## config.mk

```make
export PLATFORM = asap7
export DESIGN_NAME = alu_issue_stage_flat
export DESIGN_NICKNAME = d
export VERILOG_FILES = /design/src/rtl/alu_pkg.sv /design/src/rtl/alu_issue_stage_if.sv /design/src/rtl/alu_op_decode.sv /design/src/rtl/alu_issue_stage.sv /design/src/flat_wrapper.sv
export SDC_FILE = /design/constraint.sdc
export NUM_CORES = 1
export LEC_CHECK = 0
export BUFFER_PORTS_ARGS = -buffer_cell BUFx4_ASAP7_75t_R
export CAP_MARGIN = 15
export CORE_MARGIN = 1
export CORE_UTILIZATION = 50
export CORNER = BC
export CTS_CLUSTER_SIZE = 14
export DETAILED_ROUTE_END_ITERATION = 10
export PLACE_DENSITY = 0.76
export SLEW_MARGIN = 20
export SYNTH_ARGS = -nofsm -noshare
export SYNTH_HDL_FRONTEND = slang
export SYNTH_SLANG_ARGS = --single-unit
```

## constraint.sdc

```tcl
# times in ps, capacitances in fF
create_clock -name clk -period 620 [get_ports clk]
set_input_delay 124 -clock clk [delete_from_list [all_inputs] [get_ports clk]]
set_output_delay 124 -clock clk [all_outputs]
set_load 3 [all_outputs]
```

## src/rtl/alu_pkg.sv

```systemverilog
// Shared constants and the issue-entry type for the ALU decode/issue stage.
// Opcode encodings follow the MIPS-I integer subset handled by the ALU.
package alu_pkg;

    localparam logic [3:0] ALUOP_AND = 4'b0000;
    localparam logic [3:0] ALUOP_OR  = 4'b0001;
    localparam logic [3:0] ALUOP_ADD = 4'b0010;
    localparam logic [3:0] ALUOP_SUB = 4'b0011;
    localparam logic [3:0] ALUOP_SLT = 4'b0100;
    localparam logic [3:0] ALUOP_NOR = 4'b0101;
    localparam logic [3:0] ALUOP_XOR = 4'b0110;
    localparam logic [3:0] ALUOP_SLL = 4'b0111;
    localparam logic [3:0] ALUOP_SRL = 4'b1000;
    localparam logic [3:0] ALUOP_SRA = 4'b1001;

    localparam logic [5:0] OP_RTYPE = 6'h00;
    localparam logic [5:0] OP_BEQ   = 6'h04;
    localparam logic [5:0] OP_BNE   = 6'h05;
    localparam logic [5:0] OP_ADDIU = 6'h09;
    localparam logic [5:0] OP_SLTI  = 6'h0A;
    localparam logic [5:0] OP_ANDI  = 6'h0C;
    localparam logic [5:0] OP_ORI   = 6'h0D;
    localparam logic [5:0] OP_XORI  = 6'h0E;
    localparam logic [5:0] OP_LUI   = 6'h0F;
    localparam logic [5:0] OP_LW    = 6'h23;
    localparam logic [5:0] OP_SW    = 6'h2B;

    localparam logic [5:0] FN_SLL  = 6'h00;
    localparam logic [5:0] FN_SRL  = 6'h02;
    localparam logic [5:0] FN_SRA  = 6'h03;
    localparam logic [5:0] FN_SLLV = 6'h04;
    localparam logic [5:0] FN_SRLV = 6'h06;
    localparam logic [5:0] FN_SRAV = 6'h07;
    localparam logic [5:0] FN_ADDU = 6'h21;
    localparam logic [5:0] FN_SUBU = 6'h23;
    localparam logic [5:0] FN_AND  = 6'h24;
    localparam logic [5:0] FN_OR   = 6'h25;
    localparam logic [5:0] FN_XOR  = 6'h26;
    localparam logic [5:0] FN_NOR  = 6'h27;
    localparam logic [5:0] FN_SLT  = 6'h2A;

    typedef struct packed {
        logic [31:0] a;
        logic [31:0] b;
        logic [3:0]  aluop;
        logic [4:0]  dst;
        logic        wen;
        logic        illegal;
    } issue_entry_t;

    function automatic logic [31:0] sext16(input logic [15:0] imm);
        return {{16{imm[15]}}, imm};
    endfunction

    function automatic logic [31:0] zext16(input logic [15:0] imm);
        return {16'h0000, imm};
    endfunction

endpackage

```

## src/rtl/alu_issue_stage_if.sv

```systemverilog
// Producer-side and consumer-side handshake bundle of the issue stage.
// slave = the stage itself, master = the surrounding fetch/execute logic.
interface alu_issue_stage_if;

    logic        in_valid;
    logic        in_ready;
    logic [31:0] in_instr;
    logic [31:0] in_rs_data;
    logic [31:0] in_rt_data;
    logic        out_valid;
    logic        out_ready;
    logic [31:0] out_a;
    logic [31:0] out_b;
    logic [3:0]  out_aluop;
    logic [4:0]  out_dst;
    logic        out_wen;
    logic        out_illegal;

    modport slave (
        input  in_valid, in_instr, in_rs_data, in_rt_data, out_ready,
        output in_ready, out_valid, out_a, out_b, out_aluop, out_dst, out_wen, out_illegal
    );

    modport master (
        output in_valid, in_instr, in_rs_data, in_rt_data, out_ready,
        input  in_ready, out_valid, out_a, out_b, out_aluop, out_dst, out_wen, out_illegal
    );

endinterface

```

## src/rtl/alu_op_decode.sv

```systemverilog
// Combinational MIPS decode: instruction word plus GPR read data into one issue entry.
// Unsupported encodings still produce an entry, flagged illegal with all payload zeroed.
module alu_op_decode
    import alu_pkg::*;
(
    input  logic [31:0]  i_instr,
    input  logic [31:0]  i_rs_data,
    input  logic [31:0]  i_rt_data,
    output issue_entry_t o_entry
);

    logic [5:0]   w_op;
    logic [5:0]   w_fn;
    logic [4:0]   w_rt;
    logic [4:0]   w_rd;
    logic [4:0]   w_sh;
    logic [15:0]  w_imm;
    logic         w_unused_rs_field;
    logic         w_legal;
    logic         w_writes;
    issue_entry_t w_e;

    assign w_op  = i_instr[31:26];
    assign w_rt  = i_instr[20:16];
    assign w_rd  = i_instr[15:11];
    assign w_sh  = i_instr[10:6];
    assign w_fn  = i_instr[5:0];
    assign w_imm = i_instr[15:0];
    // rs arrives already read from the register file; its index is not needed here
    assign w_unused_rs_field = ^i_instr[25:21];

    always_comb begin
        w_e      = '0;
        w_legal  = 1'b1;
        w_writes = 1'b1;
        w_e.a    = i_rs_data;
        w_e.b    = i_rt_data;
        w_e.dst  = w_rd;
        case (w_op)
            OP_RTYPE: begin
                case (w_fn)
                    FN_ADDU: w_e.aluop = ALUOP_ADD;
                    FN_SUBU: w_e.aluop = ALUOP_SUB;
                    FN_AND:  w_e.aluop = ALUOP_AND;
                    FN_OR:   w_e.aluop = ALUOP_OR;
                    FN_XOR:  w_e.aluop = ALUOP_XOR;
                    FN_NOR:  w_e.aluop = ALUOP_NOR;
                    FN_SLT:  w_e.aluop = ALUOP_SLT;
                    // shifts: A carries the amount, B the value being shifted
                    FN_SLL:  begin w_e.aluop = ALUOP_SLL; w_e.a = {27'b0, w_sh}; end
                    FN_SRL:  begin w_e.aluop = ALUOP_SRL; w_e.a = {27'b0, w_sh}; end
                    FN_SRA:  begin w_e.aluop = ALUOP_SRA; w_e.a = {27'b0, w_sh}; end
                    FN_SLLV: begin w_e.aluop = ALUOP_SLL; w_e.a = {27'b0, i_rs_data[4:0]}; end
                    FN_SRLV: begin w_e.aluop = ALUOP_SRL; w_e.a = {27'b0, i_rs_data[4:0]}; end
                    FN_SRAV: begin w_e.aluop = ALUOP_SRA; w_e.a = {27'b0, i_rs_data[4:0]}; end
                    default: w_legal = 1'b0;
                endcase
            end
            OP_ADDIU: begin w_e.aluop = ALUOP_ADD; w_e.b = sext16(w_imm); w_e.dst = w_rt; end
            OP_SLTI:  begin w_e.aluop = ALUOP_SLT; w_e.b = sext16(w_imm); w_e.dst = w_rt; end
            OP_ANDI:  begin w_e.aluop = ALUOP_AND; w_e.b = zext16(w_imm); w_e.dst = w_rt; end
            OP_ORI:   begin w_e.aluop = ALUOP_OR;  w_e.b = zext16(w_imm); w_e.dst = w_rt; end
            OP_XORI:  begin w_e.aluop = ALUOP_XOR; w_e.b = zext16(w_imm); w_e.dst = w_rt; end
            OP_LUI: begin
                w_e.aluop = ALUOP_SLL;
                w_e.a     = 32'd16;
                w_e.b     = zext16(w_imm);
                w_e.dst   = w_rt;
            end
            OP_LW:    begin w_e.aluop = ALUOP_ADD; w_e.b = sext16(w_imm); w_e.dst = w_rt; end
            OP_SW: begin
                w_e.aluop = ALUOP_ADD;
                w_e.b     = sext16(w_imm);
                w_e.dst   = 5'd0;
                w_writes  = 1'b0;
            end
            OP_BEQ, OP_BNE: begin
                w_e.aluop = ALUOP_SUB;
                w_e.dst   = 5'd0;
                w_writes  = 1'b0;
            end
            default: w_legal = 1'b0;
        endcase
        if (!w_legal) begin
            w_e         = '0;
            w_e.illegal = 1'b1;
        end else begin
            w_e.wen = w_writes && (w_e.dst != 5'd0);
        end
    end

    assign o_entry = w_e;

endmodule

```

## src/rtl/alu_issue_stage.sv

```systemverilog
// Decode/issue stage feeding the ALU: decoded entries pass through a main + skid
// register pair so in_ready can be a flop with no path from out_ready.
module alu_issue_stage (
    input  logic              clk,
    input  logic              rst,
    input  logic              flush,
    alu_issue_stage_if.slave  bus
);
    import alu_pkg::*;

    issue_entry_t w_dec;
    issue_entry_t r_main;
    issue_entry_t r_skid;
    logic         r_main_vld;
    logic         r_skid_vld;
    logic         r_in_ready;
    logic         w_accept;
    logic         w_issue;

    alu_op_decode u_dec (
        .i_instr   (bus.in_instr),
        .i_rs_data (bus.in_rs_data),
        .i_rt_data (bus.in_rt_data),
        .o_entry   (w_dec)
    );

    assign w_accept = bus.in_valid && r_in_ready;
    assign w_issue  = r_main_vld && bus.out_ready;

    // r_in_ready is always the inverse of r_skid_vld; kept as its own flop for timing
    always_ff @(posedge clk or posedge rst) begin
        if (rst) begin
            r_main     <= '0;
            r_skid     <= '0;
            r_main_vld <= 1'b0;
            r_skid_vld <= 1'b0;
            r_in_ready <= 1'b1;
        end else if (flush) begin
            // an issue coinciding with flush already completed on the consumer side
            r_main_vld <= 1'b0;
            r_skid_vld <= 1'b0;
            r_in_ready <= 1'b1;
        end else if (w_issue) begin
            if (r_skid_vld) begin
                r_main     <= r_skid;
                r_skid_vld <= 1'b0;
                r_in_ready <= 1'b1;
            end else if (w_accept) begin
                r_main <= w_dec;
            end else begin
                r_main_vld <= 1'b0;
            end
        end else if (w_accept) begin
            if (!r_main_vld) begin
                r_main     <= w_dec;
                r_main_vld <= 1'b1;
            end else begin
                r_skid     <= w_dec;
                r_skid_vld <= 1'b1;
                r_in_ready <= 1'b0;
            end
        end
    end

    assign bus.in_ready    = r_in_ready;
    assign bus.out_valid   = r_main_vld;
    assign bus.out_a       = r_main.a;
    assign bus.out_b       = r_main.b;
    assign bus.out_aluop   = r_main.aluop;
    assign bus.out_dst     = r_main.dst;
    assign bus.out_wen     = r_main.wen;
    assign bus.out_illegal = r_main.illegal;

endmodule

```

## src/flat_wrapper.sv

```systemverilog
// flat-port wrapper written by rule: the top's interface ports become plain ports
module alu_issue_stage_flat import alu_pkg::*;
  (clk, rst, flush, bus_in_valid, bus_in_instr, bus_in_rs_data, bus_in_rt_data, bus_out_ready, bus_in_ready, bus_out_valid, bus_out_a, bus_out_b, bus_out_aluop, bus_out_dst, bus_out_wen, bus_out_illegal);
  alu_issue_stage_if bus_i ();
  input  logic clk;
  input  logic rst;
  input  logic flush;
  input wire logic [$bits(bus_i.in_valid)-1:0] bus_in_valid;
  input wire logic [$bits(bus_i.in_instr)-1:0] bus_in_instr;
  input wire logic [$bits(bus_i.in_rs_data)-1:0] bus_in_rs_data;
  input wire logic [$bits(bus_i.in_rt_data)-1:0] bus_in_rt_data;
  input wire logic [$bits(bus_i.out_ready)-1:0] bus_out_ready;
  output wire logic [$bits(bus_i.in_ready)-1:0] bus_in_ready;
  output wire logic [$bits(bus_i.out_valid)-1:0] bus_out_valid;
  output wire logic [$bits(bus_i.out_a)-1:0] bus_out_a;
  output wire logic [$bits(bus_i.out_b)-1:0] bus_out_b;
  output wire logic [$bits(bus_i.out_aluop)-1:0] bus_out_aluop;
  output wire logic [$bits(bus_i.out_dst)-1:0] bus_out_dst;
  output wire logic [$bits(bus_i.out_wen)-1:0] bus_out_wen;
  output wire logic [$bits(bus_i.out_illegal)-1:0] bus_out_illegal;
  assign bus_i.in_valid = bus_in_valid;
  assign bus_i.in_instr = bus_in_instr;
  assign bus_i.in_rs_data = bus_in_rs_data;
  assign bus_i.in_rt_data = bus_in_rt_data;
  assign bus_i.out_ready = bus_out_ready;
  assign bus_in_ready = bus_i.in_ready;
  assign bus_out_valid = bus_i.out_valid;
  assign bus_out_a = bus_i.out_a;
  assign bus_out_b = bus_i.out_b;
  assign bus_out_aluop = bus_i.out_aluop;
  assign bus_out_dst = bus_i.out_dst;
  assign bus_out_wen = bus_i.out_wen;
  assign bus_out_illegal = bus_i.out_illegal;
  alu_issue_stage u_core (.clk(clk), .rst(rst), .flush(flush), .bus(bus_i));
endmodule
```

==> results by group <==
STA
  • Worst Max-Slew Pin Slew: 254.7 ps
  • FMAX: 2779 MHz
  • RSZ-0062 raised after global routing: false
  • Max_slew headroom: 20.41%
  • Clock Skew: 4.733 ps
  • Finish-stage setup viols: 0
  • Setup ws final: 260.1 ps
  • Fraction of the cycle the final worst path needs: 58.04%
  • Setup TNS: 0 ps
  • Final min period: 359.9 ps
  • Fin. Hold Viols: 0
  • Pins over their slew limit: 0
  • Worst Hold Slack: 38.59 ps

CTS
  • CTS Buf Count: 17
  • Reg clk slew, reported paths: 12 ps
  • Maximum clock path buffer count: 2
  • CTS H-tree depth: 4
  • Root buffer cell: BUFx4
  • Post-cts repair resize count: 0
  • Worst-Skew Late Latency: 64 ps
  • Post-CTS setup buffer count: 0
  • Sinks on Clock Net: 153
  • CTS tree: built
  • Cts hold-fix bufs: 0

GRT
  • Vias in the first global route: 8337
  • Total track usage: 11.13%
  • Grt total ovfl: 0
  • Pin count of the biggest net entering global routing: 74
  • First-pass GRT wire length: 4313 um

Status
  • Status: finished, final reports clean

Place
  • Placed Cells: 1210
  • Place WS: 204.3 ps
  • IO Port Bufs: 172
  • Placed cell area: 142.9 um^2
  • Final GP Congestion: 0.5342
  • Hpwl dp: 1846 um

Critical path
  • RR Startpoint: u_core.bus.out_valid
  • RR Endpoint: u_core.r_skid[64]
  • Crit-path max FO: 27
  • R2R setup slack: 321 ps
  • Kind of critical path: primary input to flop
  • Type of origin of the critical path: primary input
  • Worst reg-to-reg path cell count: 5
  • Crit path capture: u_core.bus.out_a[29]
  • Critical path data arrival time: 404 ps
  • Worst Setup SP: bus_in_instr[1]
  • CP endpoint kind: flop
  • Required @ worst endpoint: 665 ps

Yosys
  • Ranking of synthesized cells by area: DFFASRHQNx1, AO21x1, AO221x1
  • Seq cells post-synth: 153
  • Synth warn: 1
  • Post-synthesis sequential area ratio: 48.65%
  • Mapped cell area: 119.2 um^2
  • Post-Synthesis Cells: 834
  • Area leader, netlist: DFFASRHQNx1
  • Avg Cell Area, Syn: 0.1430 um^2
  • Post-synth cell types: 34
  • Share of the synthesized area in the top cell type: 48.65%

Layout
  • Final instance area: 147.8 um^2
  • ANT cells: 0
  • Fin cells: 1242
  • NumNets Final: 1218
  • Area grow syn2layout: 24.01%
  • Ratio of cells with drive above 1 in the final layout: 29.73%
  • Layout filler cell count: 1282
  • Layout Utilization: 63.53%

Pwr
  • Worst VDD drop: 2.358 mV
  • PwrDens: 7472 nW/um^2
  • Design Power: 1.105 mW
  • Lkg Pwr: 69.30 nW

Detailed routing
  • M4 wire length: 361 um
  • Routed via count: 9140
  • Post-route DRC violation count: 0
  • WL/cell: 2.231 um
  • DRT M2 WL: 974 um
  • M3 Wirelength: 1317 um
  • Vias/cell: 7.359
  • Initial DRC Count: 270
  • Drt pass-1 iters: 4
  • Routed WL: 2771 um
  • Antenna Nets Post-Route: 0

Die
  • Die Area: 304.2 um^2
  • Rows: 56
  • Initial Util: 51.23%
  • Core Region: 232.7 um^2
  • Ports: 178
  • Die Span Y: 17.44 um
  • Die Wd: 17.44 um

Hold path
  • Hold WC Path Type: flop to flop

Job
  • Max-cap violations: 0
cell families (layout without fill, tap and decap cells):
| group | count (synthesis) | in the layout | share of synthesized area (%) |
|---|---|---|---|
| AOI/OAI and AO/OA | 289 | 289 | 28.05 |
| xor gates and xnor gates | 2 | 2 | 0.2690 |
| buffers and inverters | 216 | 360 | 9.808 |
| DFF | 153 | 153 | 48.65 |
| other | 1 | 153 | 0.03669 |
| and+or+nand+nor | 173 | 173 | 13.18 |
cell usage after synthesis (all sizes together):
cell	instances
NOR2	8
AND3	77
AO31	2
NOR3	2
AO21	102
OA21	63
OAI21	6
OA211	7
OR5	3
XNOR2	1
TIEHI	1
AOI221	16
XOR2	1
NAND2	23
AO211	1
AOI211	1
NAND3	1
AND4	2
OAI22	2
AND2	40
AO22	10
AOI21	26
OR4	8
DFFASRHQN	153
BUF	68
OA31	1
INV	148
OR2	2
OR3	7
AO221	52
critical path, cell delays in order:
cell and delay [ps]:
BUFx4 19, INVx1 14, OR5x1 38, OA31x2 23, OAI21x1 62, AND3x2 63
AO221x1 31, OA21x2 16
worst min path at each step:
stage / from / slack (ps) / end / depth (start not counted)
CTS: u_core.r_skid[10] / 38 / u_core.r_skid[10] / 1
floorplan: u_core.r_skid[10] / 36 / u_core.r_skid[10] / 1
global placement: u_core.r_skid[10] / 38 / u_core.r_skid[10] / 1
global route: u_core.r_skid[10] / 39 / u_core.r_skid[10] / 1
detailed placement: u_core.r_skid[10] / 37 / u_core.r_skid[10] / 1
finish: u_core.r_skid[10] / 39 / u_core.r_skid[10] / 1
report_power, final:
group	switching [mW]	internal (mW)
registers	0.0302	0.388
logic	0.168	0.174
clock network	0.152	0.192
total	0.350	0.755
sequential cells by signal (all words and copies together), names as in the netlist:
register	cells
u_core.bus.out_illegal	1
u_core.bus.in_ready	1
u_core.bus.out_valid	1
u_core.r_skid_vld	1
u_core.bus.out_a	32
u_core.bus.out_b	32
u_core.bus.out_aluop	4
u_core.r_skid	75
u_core.bus.out_wen	1
u_core.bus.out_dst	5
layout by cell type, fill, tap and decap left out, drive strengths merged, types with 10 or more instances in the layout:
cell type / Yosys / routed
OA21: 63 / 63
AO221: 52 / 52
AOI21: 26 / 26
AO22: 10 / 10
AO21: 102 / 102
AOI221: 16 / 16
INV: 148 / 157
TIEHI: 1 / 153
BUF: 68 / 203
AND3: 77 / 77
DFFASRHQN: 153 / 153
NAND2: 23 / 23
AND2: 40 / 40
cell type report:
cell class | count | area (um^2) | share of cell area [%]
sequential | 153 | 58.00 | 39.23
clock buffer | 23 | 4.170 | 2.821
inverter | 148 | 6.503 | 4.398
tap | 112 | 3.266 | 2.209
timing repair buffer | 180 | 18.78 | 12.70
tie | 153 | 6.692 | 4.527
multi-input combinational | 464 | 49.66 | 33.59
clock inverter | 9 | 0.7727 | 0.5227
routing by layer:
| layer | GRT usage (%) | part of all wire (%) | vias up |
|---|---|---|---|
| M1 | - | - | 3273 |
| M2 | 26.81 | 35 | 5012 |
| M3 | 21.47 | 48 | 739 |
| M4 | 3.541 | 13 | 116 |
| M5 | 3.129 | 4.3 | 0 |
| M6 | 0 | 0 | 0 |
| M7 | 0 | 0 | - |
No activity file was read; power rests on OpenSTA's default activity.
